$ cat config.mk
export PLATFORM = asap7
export DESIGN_NAME = sensor_sample_ctrl
export DESIGN_NICKNAME = d
export VERILOG_FILES = /design/src/rtl/sensor_node_pkg.sv /design/src/rtl/sample_fifo.sv /design/src/rtl/sensor_sample_ctrl.sv
export SDC_FILE = /design/constraint.sdc
export NUM_CORES = 1
export LEC_CHECK = 0
export ABC_AREA = 1
export BUFFER_PORTS_ARGS = -buffer_cell BUFx4_ASAP7_75t_R
export CAP_MARGIN = 0
export CORE_MARGIN = 1
export CORE_UTILIZATION = 50
export CORNER = TC
export CTS_CLUSTER_SIZE = 30
export DETAILED_ROUTE_END_ITERATION = 16
export PLACE_DENSITY = 0.82
export SLEW_MARGIN = 5
export SYNTH_ARGS = -nofsm -noshare
export SYNTH_HDL_FRONTEND = slang
export SYNTH_HIERARCHICAL = 1
export SYNTH_MINIMUM_KEEP_SIZE = 0
export SYNTH_SLANG_ARGS = --single-unit
$ cat constraint.sdc
# times in ps, capacitances in fF
create_clock -name clk -period 340 [get_ports clk]
set_input_delay 51 -clock clk [delete_from_list [all_inputs] [get_ports clk]]
set_output_delay 51 -clock clk [all_outputs]
set_load 0.5 [all_outputs]
$ cat src/rtl/sensor_node_pkg.sv
// Shared definitions for sensor node controllers: sample width and sampling FSM states.
package sensor_node_pkg;

  localparam int DATA_W = 8;

  typedef enum logic [1:0] {
    ST_IDLE    = 2'd0,
    ST_SETTLE  = 2'd1,
    ST_CAPTURE = 2'd2,
    ST_WAIT    = 2'd3
  } state_e;

endpackage

$ cat src/rtl/sample_fifo.sv
// Synchronous sample buffer; a push into a full buffer is accepted only when a pop happens on the same edge.
module sample_fifo #(
  parameter int DATA_W     = 8,
  parameter int FIFO_DEPTH = 4
) (
  input  logic              clk,
  input  logic              rst,
  input  logic              push_i,
  input  logic              pop_i,
  input  logic [DATA_W-1:0] din_i,
  output logic [DATA_W-1:0] dout_o,
  output logic              full_o,
  output logic              empty_o
);

  localparam int AW = (FIFO_DEPTH > 1) ? $clog2(FIFO_DEPTH) : 1;
  localparam int CW = $clog2(FIFO_DEPTH + 1);

  logic [DATA_W-1:0] mem_q [FIFO_DEPTH];
  logic [AW-1:0]     wr_ptr_q, wr_ptr_d;
  logic [AW-1:0]     rd_ptr_q, rd_ptr_d;
  logic [CW-1:0]     count_q, count_d;
  logic              do_push, do_pop;

  assign full_o  = (count_q == CW'(FIFO_DEPTH));
  assign empty_o = (count_q == '0);
  assign do_pop  = pop_i && !empty_o;
  assign do_push = push_i && (!full_o || pop_i);
  // Head reads as zero while empty so the output is clean straight out of reset.
  assign dout_o  = empty_o ? '0 : mem_q[rd_ptr_q];

  always_comb begin
    wr_ptr_d = wr_ptr_q;
    rd_ptr_d = rd_ptr_q;
    count_d  = count_q;
    if (do_push) wr_ptr_d = (wr_ptr_q == AW'(FIFO_DEPTH - 1)) ? '0 : wr_ptr_q + 1'b1;
    if (do_pop)  rd_ptr_d = (rd_ptr_q == AW'(FIFO_DEPTH - 1)) ? '0 : rd_ptr_q + 1'b1;
    case ({do_push, do_pop})
      2'b10:   count_d = count_q + 1'b1;
      2'b01:   count_d = count_q - 1'b1;
      default: count_d = count_q;
    endcase
  end

  always_ff @(posedge clk or posedge rst) begin
    if (rst) begin
      wr_ptr_q <= '0;
      rd_ptr_q <= '0;
      count_q  <= '0;
    end else begin
      wr_ptr_q <= wr_ptr_d;
      rd_ptr_q <= rd_ptr_d;
      count_q  <= count_d;
    end
  end

  always_ff @(posedge clk) begin
    if (do_push) mem_q[wr_ptr_q] <= din_i;
  end

endmodule

$ cat src/rtl/sensor_sample_ctrl.sv
// Periodic sensor sampler: pulses sensor_en, captures a byte into a FIFO, and flags alarm/overflow.
module sensor_sample_ctrl
  import sensor_node_pkg::*;
#(
  parameter int SAMPLE_PERIOD = 8,
  parameter int SETTLE_CYCLES = 2,
  parameter int FIFO_DEPTH    = 4
) (
  input  logic              clk,
  input  logic              rst,
  input  logic              start,
  output logic              sensor_en,
  input  logic [DATA_W-1:0] sensor_data,
  input  logic [DATA_W-1:0] threshold,
  output logic [DATA_W-1:0] tx_data,
  output logic              tx_valid,
  input  logic              tx_ready,
  output logic              alarm,
  output logic              overflow,
  output logic              busy
);

  localparam int WAIT_CYCLES = SAMPLE_PERIOD - SETTLE_CYCLES - 1;
  localparam int CNT_W       = $clog2(SAMPLE_PERIOD + 1);

  state_e             state_q, state_d;
  logic [CNT_W-1:0]   cnt_q, cnt_d;
  logic               sensor_en_q;
  logic               alarm_q, overflow_q;
  logic               capture, pop, fifo_full, fifo_empty;

  assign capture   = (state_q == ST_CAPTURE);
  assign tx_valid  = !fifo_empty;
  assign pop       = tx_valid && tx_ready;
  assign sensor_en = sensor_en_q;
  assign alarm     = alarm_q;
  assign overflow  = overflow_q;
  assign busy      = (state_q != ST_IDLE);

  always_comb begin
    state_d = state_q;
    cnt_d   = cnt_q;
    case (state_q)
      ST_IDLE: begin
        cnt_d = '0;
        if (start) state_d = ST_SETTLE;
      end
      ST_SETTLE: begin
        if (cnt_q == CNT_W'(SETTLE_CYCLES - 1)) begin
          state_d = ST_CAPTURE;
          cnt_d   = '0;
        end else begin
          cnt_d = cnt_q + 1'b1;
        end
      end
      ST_CAPTURE: begin
        state_d = ST_WAIT;
        cnt_d   = '0;
      end
      ST_WAIT: begin
        // start is sampled only here, so a drop earlier still finishes the current sample.
        if (cnt_q == CNT_W'(WAIT_CYCLES - 1)) begin
          state_d = start ? ST_SETTLE : ST_IDLE;
          cnt_d   = '0;
        end else begin
          cnt_d = cnt_q + 1'b1;
        end
      end
      default: begin
        state_d = ST_IDLE;
        cnt_d   = '0;
      end
    endcase
  end

  always_ff @(posedge clk or posedge rst) begin
    if (rst) begin
      state_q     <= ST_IDLE;
      cnt_q       <= '0;
      sensor_en_q <= 1'b0;
      alarm_q     <= 1'b0;
      overflow_q  <= 1'b0;
    end else begin
      state_q     <= state_d;
      cnt_q       <= cnt_d;
      sensor_en_q <= (state_d == ST_SETTLE) || (state_d == ST_CAPTURE);
      if (capture) alarm_q <= (sensor_data >= threshold);
      if (capture && fifo_full && !pop) overflow_q <= 1'b1;
    end
  end

  sample_fifo #(
    .DATA_W     (DATA_W),
    .FIFO_DEPTH (FIFO_DEPTH)
  ) u_fifo (
    .clk     (clk),
    .rst     (rst),
    .push_i  (capture),
    .pop_i   (pop),
    .din_i   (sensor_data),
    .dout_o  (tx_data),
    .full_o  (fifo_full),
    .empty_o (fifo_empty)
  );

endmodule

---- Word level (Yosys, flattened, before mapping) ----
Memory sizes are Yosys's and may differ from the RTL's.
Cells that the tools add are included.
cells by class
  add/subtract/negate cells ............... 5
  $lt $le $gt $ge ......................... 1
  equality and inequality tests ........... 12
  multiplexer cells ....................... 14
  reduce and logical (&&, ||, !) cells .... 15
operator list
  kind                   number
  $eq A2 B2 Y1 const B   6
  $pmux W4 S3            1
  $mux W2                5
  $ge A8 B8 Y1           1
  $mux W4                2
  $mux W8                1
  $pmux W2 S4            1
  $eq A2 B1 Y1 const B   3
  $pmux W3 S2            1
  $logic_and A1 B1 Y1    5
  $add A2 B1 Y2 const B  2
  $add A4 B1 Y4 const B  1
  $eq A4 B1 Y1 const B   1
  $eq A4 B3 Y1 const B   1
  $reduce_bool A2 Y1     2
  $add A3 B1 Y3 const B  1
  $eq A3 B3 Y1 const B   1
  $logic_not A1 Y1       3
  $logic_not A3 Y1       1
  $mux W1                3
  $sub A3 B1 Y3 const B  1
  $logic_not A2 Y1       1
  $logic_or A1 B1 Y1     2
  $reduce_or A2 Y1       1
storage, ports and cells
  register bits ........................... 16
  bits in writable memories ............... 32
  input port bits ......................... 20
  output and inout port bits .............. 13
  word-level logic and storage cells ...... 56
  memories kept ........................... 1
memory list
  memory        depth  bits a word  rd ports  clocked after memory_dff  write ports  line               RTL
  u_fifo.mem_q  4      8            1         0                         1            sample_fifo.sv:19  logic [DATA_W-1:0] mem_q [FIFO_DEPTH];

---- Logic depth before layout (Yosys ltp) ----
Gate-level depths: netlist (run 1).
  word-level depth ........................ 7
  depth in mapped cells ................... 10
  depth with buffers taken out ............ 10

---- Hierarchy ----
Netlist (run 1), hierarchy kept.
by module, submodules not included
  module              times used  cells each  area an instance (um^2)  sequential area each (um^2)
  sample_fifo         1           196         26.769                   11.985
  sensor_sample_ctrl  1           92          11.066                   3.412

---- Worst setup path before layout (run 1) ----
No wires, ideal clock.
  path kind ............................... reg-to-reg
  start ................................... register u_fifo.count_q[2]
  end ..................................... memory u_fifo.mem_q[1][7]
  setup time .............................. 5.7 ps
  arrival ................................. 354.1 ps
  required time ........................... 334.3 ps
  path slack .............................. -19.8 ps
  cell stages (with the launch flop) ...... 11
  path buffers ............................ 1
  clock period less this slack ............ 359.8 ps
  path through ............................ DFFASRHQNx1 INVx1 NOR2x1 INVx1 AND2x2 INVx1 AOI21x1 AND2x4 BUFx6f NOR2x1 AO21x2
on the way
  cells in the longest elaborated chain, start to end .. 7
  elaborated cells between the ends (all ways) .. 9
  classes of those cells .................. eq/ne: 1; mux: 2; reduce/logical: 6
RTL lines
  what                           line                      RTL
  start: declaration             sample_fifo.sv:22         logic [CW-1:0] count_q, count_d;
  start signal: assignment       sample_fifo.sv:53         count_q <= count_d;
  $logic_not A3 Y1               sample_fifo.sv:26         assign empty_o = (count_q == '0);
  named net fifo_empty           sensor_sample_ctrl.sv:30  logic capture, pop, fifo_full, fifo_empty;
  $logic_not A1 Y1               sensor_sample_ctrl.sv:33  assign tx_valid = !fifo_empty;
  named net tx_valid             sensor_sample_ctrl.sv:16  output logic tx_valid,
  $logic_and A1 B1 Y1            sensor_sample_ctrl.sv:34  assign pop = tx_valid && tx_ready;
  named net pop                  sensor_sample_ctrl.sv:30
  $logic_or A1 B1 Y1             sample_fifo.sv:28         assign do_push = push_i && (!full_o || pop_i);
  $logic_and A1 B1 Y1            sample_fifo.sv:28
  $mux W1                        sample_fifo.sv:58         if (do_push) mem_q[wr_ptr_q] <= din_i;
  $mux W1 (implied by the code)  sample_fifo.sv:58
  end: declaration               sample_fifo.sv:19
The timed path passes the listed nets, and every way through them passes these cells.

---- Worst setup path after layout (run 1) ----
  start ................................... register u_fifo.count_q[2]
  end ..................................... register u_fifo.count_q[2]
on the way
  cells in the longest elaborated chain, start to end .. 7
  elaborated cells between the ends (all ways) .. 14
  classes of those cells .................. add/sub: 2; eq/ne: 3; mux: 1; reduce/logical: 8
RTL lines
  what                                               line                      RTL
  $logic_not A3 Y1 *                                 sample_fifo.sv:26
  named net fifo_empty                               sensor_sample_ctrl.sv:30
  $logic_not A1 Y1 *                                 sensor_sample_ctrl.sv:33
  $logic_and A1 B1 Y1 *                              sensor_sample_ctrl.sv:34
  named net pop                                      sensor_sample_ctrl.sv:30
  $logic_or A1 B1 Y1                                 sample_fifo.sv:28
  $logic_and A1 B1 Y1                                sample_fifo.sv:28
  $eq A2 B1 Y1 or $eq A2 B2 Y1 (tied branches)       sample_fifo.sv:38         case ({do_push, do_pop})
  $pmux W3 S2 or $reduce_bool A2 Y1 (tied branches)  n/a
Mark *: on every way through the listed nets, which the timed path passes. The rest lies on a longest branch.
A chain may end at the register's enable or synchronous reset.

==> impl_metrics.toml, run 1 <==
[run_status]
status = "finished, final reports clean"

[power]
p_per_area_nw_per_um2 = 22900
sw_frac_of_total = 0.373
p_switching_mw = 0.372
combPwrFrac = 0.522
power_frac_seq = 0.388
p_leak_nw = 31.6
total_power_mw = 0.999
p_clk_frac = 0.090
peakVddDrop_mv = 5.30
internal_power_mw = 0.626

[clock_tree]
cts.sinks = 48
clk_latency_ps = 57
cts.reportedPaths.clkPinSlew_ps = 46
cts-root-buf = "BUFx2"
numCtsBuffers = 5
hold_buffers = 0
clockBufferDepth = 2
htree_levels = 2
tritoncts = "built"

[synth]
netlist.top_cell.by_area = "DFFHQNx1"
synthDominantCellAreaShare = 0.247
synth.distinct_cells = 32
netlist_area_sq_um = 37.8
ys_seq_area_frac = 0.407
synthTopCellsByArea = "DFFHQNx1 25%, DFFASRHQNx1 16%, AO21x1 15%"
syn_area_per_cell_sq_um = 0.131
synth-seq-cells = 48
ys_warn_count = 33
syn_inst = 288

[detailed_routing]
wl_m2_um = 248
ant_nets = 0
dr.pass1.iters = 3
finalWirelength_um = 612
wl_m3_um = 301
drcViolationCount = 0
vias = 2473
vias_per_cell = 6.18
wl_per_cell_um = 1.53
dr_wl_m4_um = 41
dr.first_iter.drc_count = 41

[timing]
fin_setup_tns_ps = 0
max_slew_margin = 0.747
hold_ws_ps = 3.70
fin_crit_ps = 328
finalHoldViolations = 0
worstMarginPinSlew_ps = 81.0
slew_violations = 0
rsz0062_at_grt = "false"
skew_ps = 6.88
period_share = 0.966
setup_viol = 0
max_freq_mhz = 3050

[setup_path]
critical_path.max_fanout = 4
crit_path_top_delay_cell = "DFFASRHQNx1"
crit_path_frequent_cell = "INVx1"
critPathKind = "reg -> reg"
cp.required_ps = 383
cp-start-kind = "flop"
cp_cell_sequence = "INVx2, NOR2x2, INVx1, AND2x2, INVx1, AOI21x1, INVx1, XOR2x2, OAI21x1, NAND2x1"
end_kind = "flop"
max_stage_delay_ps = 86
arrival_ps = 371

[placement]
io_buffer_count = 32
placed_area_sq_um = 42.8
finalWeightedCongestion = 0.573
dp.final_hpwl_um = 458

[finish]
fin_util = 0.604
fin_nets = 357
n_fill_cell = 385
area_growth_pct = 15.5
multi_input_area_sq_um = 19.8
drive_gt1_frac = 0.249
diodes = 0
final_area_sq_um = 43.7
seq_area_sq_um = 15.4

[die]
pin_count = 33
core_sq_um = 72.3
dieArea_sq_um = 114
die_h_um = 10.7
die_w_um = 10.7
fp-row-count = 31
start_util = 0.523

[grt]
grt_pass1_vias = 2389
grtUsageTotal = 0.0717
grt-ovfl-total = 0
grt_start_max_net_pins = 19
grt_pass1_wl_um = 1070

[run]
maxCapViolCount = 0

[min_path]
hold_path.class = "in -> async"
==> power groups by stage <==
stage                     sequential [mW]  combinational (mW)  clock (mW)
after floorplan                     0.384               0.423           0
after global placement              0.394               0.512           0
after detailed placement            0.396               0.519           0
after CTS                           0.388               0.521      0.0906
after global routing                0.394               0.547      0.0958
final                               0.388               0.521      0.0899
==> cells in the mapped netlist <==
cell / n
AO21x1: 63
NOR2x1: 51
DFFHQNx1: 32
INVx1: 25
NAND2x1: 19
AOI21x1: 18
DFFASRHQNx1: 16
OAI21x1: 8
AND2x2: 6
XOR2x2: 5
AND2x4: 4
BUFx2: 4
BUFx6f: 4
NOR2x2: 4
XNOR2x2: 4
INVx2: 3
NAND2x2: 3
AND3x1: 2
OA21x2: 2
OR3x1: 2
TIEHIx1: 2
AND4x1: 1
AO21x2: 1
AOI22x1: 1
BUFx12f: 1
BUFx3: 1
INVx3: 1
NAND3x1: 1
NOR3x1: 1
OR2x2: 1
OR4x2: 1
OR5x1: 1
==> critical path, delay by kind of cell, from the launching register on <==
family	cells	cell delay [ps]
flops	1	86
buf+inv	4	84
simple gates	3	57
xor+xnor	1	46
compound gates	2	40
==> state kept, by name, summed over array words and instances (netlist names) <==
| name | count |
|---|---|
| alarm | 1 |
| sensor_en | 1 |
| u_fifo/count_q | 3 |
| cnt_q | 4 |
| overflow | 1 |
| u_fifo/rd_ptr_q | 2 |
| state_q | 2 |
| u_fifo/mem_q | 32 |
| u_fifo/wr_ptr_q | 2 |
==> final cells by class <==
type / count / area share
Clock inverter: 1 / 0.00267
Inverter: 29 / 0.0314
Tie cell: 16 / 0.0160
Sequential cell: 48 / 0.352
Tap cell: 62 / 0.0414
Timing Repair Buffer: 38 / 0.0867
Multi-Input combinational cell: 199 / 0.454
Clock buffer: 7 / 0.0157
==> cell usage in the layout, fill, tap and decap left out, drive strengths merged <==
| cell | instances |
|---|---|
| TIEHI | 16 |
| NAND2 | 22 |
| BUF | 45 |
| INV | 30 |
| NAND3 | 1 |
| AND2 | 10 |
| NOR3 | 1 |
| AOI22 | 1 |
| OR2 | 1 |
| AOI21 | 18 |
| AND3 | 2 |
| NOR2 | 55 |
| AND4 | 1 |
| XOR2 | 5 |
| XNOR2 | 4 |
| OR3 | 2 |
| AO21 | 64 |
| OA21 | 2 |
| OAI21 | 8 |
| OR4 | 1 |
| OR5 | 1 |
| DFFASRHQN | 16 |
| DFFHQN | 32 |
==> worst paths after layout <==
| path | startpoint | end | slack [ps] | cells past startpoint |
|---|---|---|---|---|
| setup / recovery | u_fifo/count_q[2]$_DFFE_PP0P_ | u_fifo/count_q[2]$_DFFE_PP0P_ | 12 | 10 |
| hold / removal | rst | u_fifo/wr_ptr_q[1]$_DFFE_PP0P_ | 4 | 2 |
| setup reg to reg | u_fifo/count_q[2]$_DFFE_PP0P_ | u_fifo/count_q[2]$_DFFE_PP0P_ | 12 | 10 |
| hold reg to reg | overflow$_DFFE_PP0P_ | overflow$_DFFE_PP0P_ | 54 | 1 |
| max in group asynchronous | rst | overflow$_DFFE_PP0P_ | 306 | 2 |
| min in group clk | sensor_data[1] | u_fifo/mem_q[2][1]$_DFFE_PP_ | 18 | 2 |
==> cells by family after synthesis <==
group | Yosys count | share of synthesized area
buffers and inverters | 39 | 0.0678
AOI/OAI and AO/OA | 93 | 0.238
other | 2 | 0.00231
and+or+nand+nor | 97 | 0.247
xor gates and xnor gates | 9 | 0.0382
DFF | 48 | 0.407
==> per-stage QoR <==
stage / setup slack (ps) / instances
2_1_floorplan: 2.47 / 302
3_3_place_gp: 26.3 / 391
3_5_place_dp: 14.6 / 391
4_1_cts: 1.23 / 399
5_1_grt: 0.536 / 400
6_report: 11.6 / 400
==> metal layers <==
layer	part of all wire	up-vias	GRT usage
M7	0	-	0
M6	0	0	0
M5	0.033	0	0.0221
M4	0.067	22	0.0216
M3	0.49	121	0.140
M2	0.41	1319	0.166
M1	-	1011	-
==> timing repair <==
item	4_1_cts	5_1_grt
setup endpoints to repair	0	9
setup buffers	0	1
gates resized for setup	0	1
No activity file was read; power rests on OpenSTA's default activity.
==> inputs of run 2 (changes only) <==
- CORE_MARGIN: 1 -> not set
- RECOVER_POWER: not set -> 50
==> run 2 against run 1 <==
Design area fell by 0.13%. Utilization fell by 0.081 points. Global-route usage did not move. Sequential cell count unchanged. Hold slack improved by 0.090 ps. Sequential share of layout area barely moved. Critical path depth did not move. Via count is 0.85% higher. Largest cell class unchanged.
==> impl_metrics.toml, run 2 (synthesized netlist as in run 1, its figures left out) <==
[timing]
worstMarginPinSlew_ps = 81.1
skew_ps = 6.95
fin_setup_tns_ps = 0
max_freq_mhz = 3040
slew_violations = 0
setup_slack_ps = 10.9
fin_crit_ps = 329
period_share = 0.968
rsz0062_at_grt = "false"
max_slew_margin = 0.747
finalHoldViolations = 0
setup_viol = 0

[die]
pin_count = 33
fp-row-count = 31
die_w_um = 10.7
core_sq_um = 72.3
die_h_um = 10.7
start_util = 0.523
dieArea_sq_um = 114

[finish]
stdcell_count = 400
regMostFlops = "u_fifo/mem_q"
drive_gt1_frac = 0.246
fin_nets = 357
area_growth_pct = 15.4
final_common_cell = "AO21x1"
largest_register_ffs = 32
final_area_sq_um = 43.7
layout_common_cells = "63 x AO21x1, 51 x NOR2x1, 32 x BUFx4, 32 x DFFHQNx1, 23 x INVx1"
diodes = 0
top_regs = "u_fifo/mem_q: 32 flops, cnt_q: 4 flops, u_fifo/count_q: 3 flops"

[power]
p_per_area_nw_per_um2 = 22800
sw_frac_of_total = 0.372
p_clk_frac = 0.090
peakVddDrop_mv = 5.30
p_switching_mw = 0.371
p_leak_nw = 31.6
power_frac_seq = 0.389
internal_power_mw = 0.626
combPwrFrac = 0.521

[placement]
preCtsSetupSlack_ps = 14.6
dp.final_hpwl_um = 458
finalWeightedCongestion = 0.573
place_inst = 391
placed_area_sq_um = 42.8
io_buffer_count = 32

[run]
maxCapViolCount = 0

[setup_path]
cp_top_family = "flip-flops"
path_buf_inv = 4
cp-start-kind = "flop"
cp.required_ps = 383
critPathKind = "reg -> reg"
critical_path.max_fanout = 4
end_kind = "flop"
crit_path_frequent_cell = "INVx1"
arrival_ps = 372
crit_path_top_delay_cell = "DFFASRHQNx1"
max_stage_delay_ps = 86
cp_cell_sequence = "INVx2, NOR2x2, INVx1, AND2x2, INVx1, AOI21x1, INVx1, XOR2x2, OAI21x1, NAND2x1"

[clock_tree]
cts-root-buf = "BUFx2"
clk_latency_ps = 57
htree_levels = 2
clockBufferDepth = 2
cts.sinks = 48
numCtsBuffers = 5
cts.reportedPaths.clkPinSlew_ps = 46
tritoncts = "built"
hold_buffers = 0

[grt]
grt-ovfl-total = 0
grt_pass1_vias = 2389
grtUsageTotal = 0.0717
grt_pass1_wl_um = 1070
grt_start_max_net_pins = 19

[run_status]
status = "finished, final reports clean"

[detailed_routing]
ant_nets = 0
vias_per_cell = 6.24
dr.first_iter.drc_count = 41
finalWirelength_um = 613
vias = 2494
drcViolationCount = 0
dr.pass1.iters = 3
wl_per_cell_um = 1.53

[min_path]
hold_path.class = "in -> async"
-- run 2: cell type report --
class	count	area, sq um
clock buffer	7	0.685
clock inverter	1	0.117
fill	385	28.7
inverter	29	1.37
multi-input combinational	199	19.8
sequential	48	15.4
tap	62	1.81
tie	16	0.700
timing repair buffer	38	3.79
-- run 2: layer usage --
metal	track usage	vias to the layer above	wire length, um
M3	0.140	135	300
M2	0.166	1326	249
M5	0.0221	0	20
M7	0	-	0
M1	-	1011	-
M6	0	0	0
M4	0.0216	22	44
-- run 2: worst paths after layout --
check	startpoint	to	slack, ps	cells after the start
max	u_fifo/count_q[2]$_DFFE_PP0P_	u_fifo/count_q[2]$_DFFE_PP0P_	11	10
min	rst	u_fifo/wr_ptr_q[1]$_DFFE_PP0P_	4	2
max reg2reg	u_fifo/count_q[2]$_DFFE_PP0P_	u_fifo/count_q[2]$_DFFE_PP0P_	11	10
min reg2reg	overflow$_DFFE_PP0P_	overflow$_DFFE_PP0P_	54	1
max in group asynchronous	rst	overflow$_DFFE_PP0P_	306	2
min in group clk	sensor_data[1]	u_fifo/mem_q[2][1]$_DFFE_PP_	18	2
-- run 2: per-stage QoR --
step,hold slack [ps],util,power [mW]
2_1_floorplan,44.6,-,0.807
6_report,3.80,0.604,0.997
3_5_place_dp,56.8,0.592,0.915
4_1_cts,2.93,0.603,1.00
5_1_grt,0.0374,0.604,1.04
3_3_place_gp,56.4,0.592,0.906
-- run 2: what timing repair did --
item	4_1_cts	5_1_grt
gates resized for setup	0	1
setup endpoints to repair	0	9
setup buffers	0	1
-- run 2: power groups by stage --
stage	sequential (mW)	combinational [mW]	clock [mW]
6_report	0.388	0.519	0.0898
3_5_place_dp	0.396	0.519	0
4_1_cts	0.388	0.521	0.0906
3_3_place_gp	0.394	0.512	0
2_1_floorplan	0.384	0.423	0
5_1_grt	0.394	0.545	0.0958
-- run 2: worst reg2reg max path, stage by stage, from the launching register on --
cell         delay, ps
DFFASRHQNx1         86
INVx2               28
NOR2x2              17
INVx1               13
AND2x2              27
INVx1               17
AOI21x1             28
INVx1               27
XOR2x2              47
OAI21x1             14
NAND2x1             13
==> inputs of run 3 (changes only) <==
- CORE_UTILIZATION: 50 -> 53
- PLACE_DENSITY: 0.82 -> 0.86
==> run 3 against run 2 <==
Clock power shrank 12%. Non-clock buffer count is the same. Via count shrank 2.3%. Sequential power is essentially flat. Clock skew shrank 0.39 ps. Maximum frequency shrank 0.41%. Critical path depth is the same. Register-to-register slack is essentially flat. Count of clock-buffer cells in the layout shrank 1.
==> impl_metrics.toml, run 3 (synthesized netlist as in run 1, its figures left out) <==
[setup_path]
cp_cell_sequence = "NAND2x2, NOR2x2, INVx1, AND2x2, INVx1, AOI21x1, INVx1, XOR2x2, OAI21x1, NAND2x1"
critical_path.max_fanout = 5
r2r_cells = 10
critPathKind = "reg -> reg"
end_kind = "flop"
crit_path_frequent_cell = "INVx1"
arrival_ps = 374
cp.required_ps = 383
max_stage_delay_ps = 87
cp-start-kind = "flop"
crit_path_top_delay_cell = "DFFASRHQNx1"

[detailed_routing]
wl_per_cell_um = 1.55
dr.first_iter.drc_count = 32
dr_wl_m4_um = 63
vias = 2437
wl_m3_um = 307
dr.pass1.iters = 4
wl_m2_um = 225
drcViolationCount = 0
vias_per_cell = 6.12
finalWirelength_um = 615
ant_nets = 0

[placement]
io_buffer_count = 32
finalWeightedCongestion = 0.533
dp.final_hpwl_um = 467
placed_area_sq_um = 42.7

[timing]
period_share = 0.972
max_freq_mhz = 3030
skew_ps = 6.57
fin_setup_tns_ps = 0
finalHoldViolations = 0
slew_violations = 0
fin_crit_ps = 330
rsz0062_at_grt = "false"
worstMarginPinSlew_ps = 81.7
max_slew_margin = 0.745
setup_viol = 0

[clock_tree]
clk_latency_ps = 57
cts.sinks = 48
numCtsBuffers = 5
cts-root-buf = "BUFx2"
clockBufferDepth = 2
htree_levels = 2
tritoncts = "built"
cts.reportedPaths.clkPinSlew_ps = 42

[finish]
largest_register_ffs = 32
layout_common_cells = "63 x AO21x1, 52 x NOR2x1, 32 x BUFx4, 32 x DFFHQNx1, 23 x INVx1"
drive_gt1_frac = 0.243
top_regs = "u_fifo/mem_q: 32 flops, cnt_q: 4 flops, u_fifo/count_q: 3 flops"
diodes = 0
final_area_sq_um = 43.4
regMostFlops = "u_fifo/mem_q"
area_growth_pct = 14.7
final_common_cell = "AO21x1"
fin_nets = 357

[min_path]
hold_path.class = "in -> async"

[die]
pin_count = 33
fp-row-count = 30
core_sq_um = 67.8
die_h_um = 10.4
start_util = 0.558
dieArea_sq_um = 109
die_w_um = 10.4

[run]
maxCapViolCount = 0

[grt]
grt_pass1_wl_um = 1040
grtUsageTotal = 0.0731
grt_pass1_vias = 2359
grt-ovfl-total = 0
grt_start_max_net_pins = 19

[run_status]
status = "finished, final reports clean"

[power]
p_leak_nw = 31.3
peakVddDrop_mv = 5.01
p_per_area_nw_per_um2 = 22700
-- run 3: cell types whose count changed in the layout (fill, tap and decap cells not counted) --
cell / change
NOR2x1: +1
INVx3: +1
NOR2x2: -1
BUFx10: -1
-- run 3: layer usage --
metal | GRT usage | part of all wire | vias up
M7 | 0 | 0 | -
M3 | 0.144 | 0.50 | 127
M1 | - | - | 1011
M6 | 0 | 0 | 0
M2 | 0.160 | 0.37 | 1279
M5 | 0.0256 | 0.031 | 0
M4 | 0.0286 | 0.10 | 20
-- run 3: what timing repair did --
action                                  4_1_cts  5_1_grt
endpoints found under the setup margin        1        3
resized for setup                             1        0
setup buffers                                 0        1
hold buffers                                  0        0
gates cloned                                  0        0
-- run 3: final timing paths --
check	start	end	slack, ps
min	rst	u_fifo/count_q[2]$_DFFE_PP0P_	6
max in group asynchronous	rst	overflow$_DFFE_PP0P_	306
max reg2reg	u_fifo/count_q[1]$_DFFE_PP0P_	u_fifo/count_q[2]$_DFFE_PP0P_	10
min reg2reg	overflow$_DFFE_PP0P_	overflow$_DFFE_PP0P_	56
max	u_fifo/count_q[1]$_DFFE_PP0P_	u_fifo/count_q[2]$_DFFE_PP0P_	10
min in group clk	sensor_data[0]	u_fifo/mem_q[2][0]$_DFFE_PP_	18
-- run 3: final cells by class --
cell class	instances	area (sq um)
clock inverters	2	0.190
clock buffers	6	0.481
multi-input cells	199	19.7
fillers	360	24.4
tie cells	16	0.700
repair buffers	38	3.79
well taps	60	1.75
flip-flops and latches	48	15.4
inverters	29	1.37
-- run 3: power breakdown --
part	switching [mW]	leakage (nW)	internal (mW)
clock network	0.0553	0.708	0.0238
registers	0.0746	10.2	0.312
logic	0.240	20.4	0.279
total	0.369	31.3	0.615
-- run 3: stage by stage --
stage	hold slack, ps	cells	worst slack (ps)	power (mW)	util
final	6.11	398	9.56	0.984	0.640
after detailed placement	59.5	389	12.7	0.915	0.631
after global placement	56.3	389	22.2	0.905	0.631
after CTS	3.88	397	10.5	0.989	0.641
after global routing	1.86	398	1.23	1.02	0.640
after floorplan	44.6	302	2.47	0.807	-
-- run 3: worst max-delay path: cells and delay by family, from the launching register on --
family                 cells  cell delay (ps)
flip-flops                 1               87
AND/OR/NAND/NOR            4               85
buffers and inverters      3               57
XOR/XNOR                   1               46
AO/OA/AOI/OAI              2               40
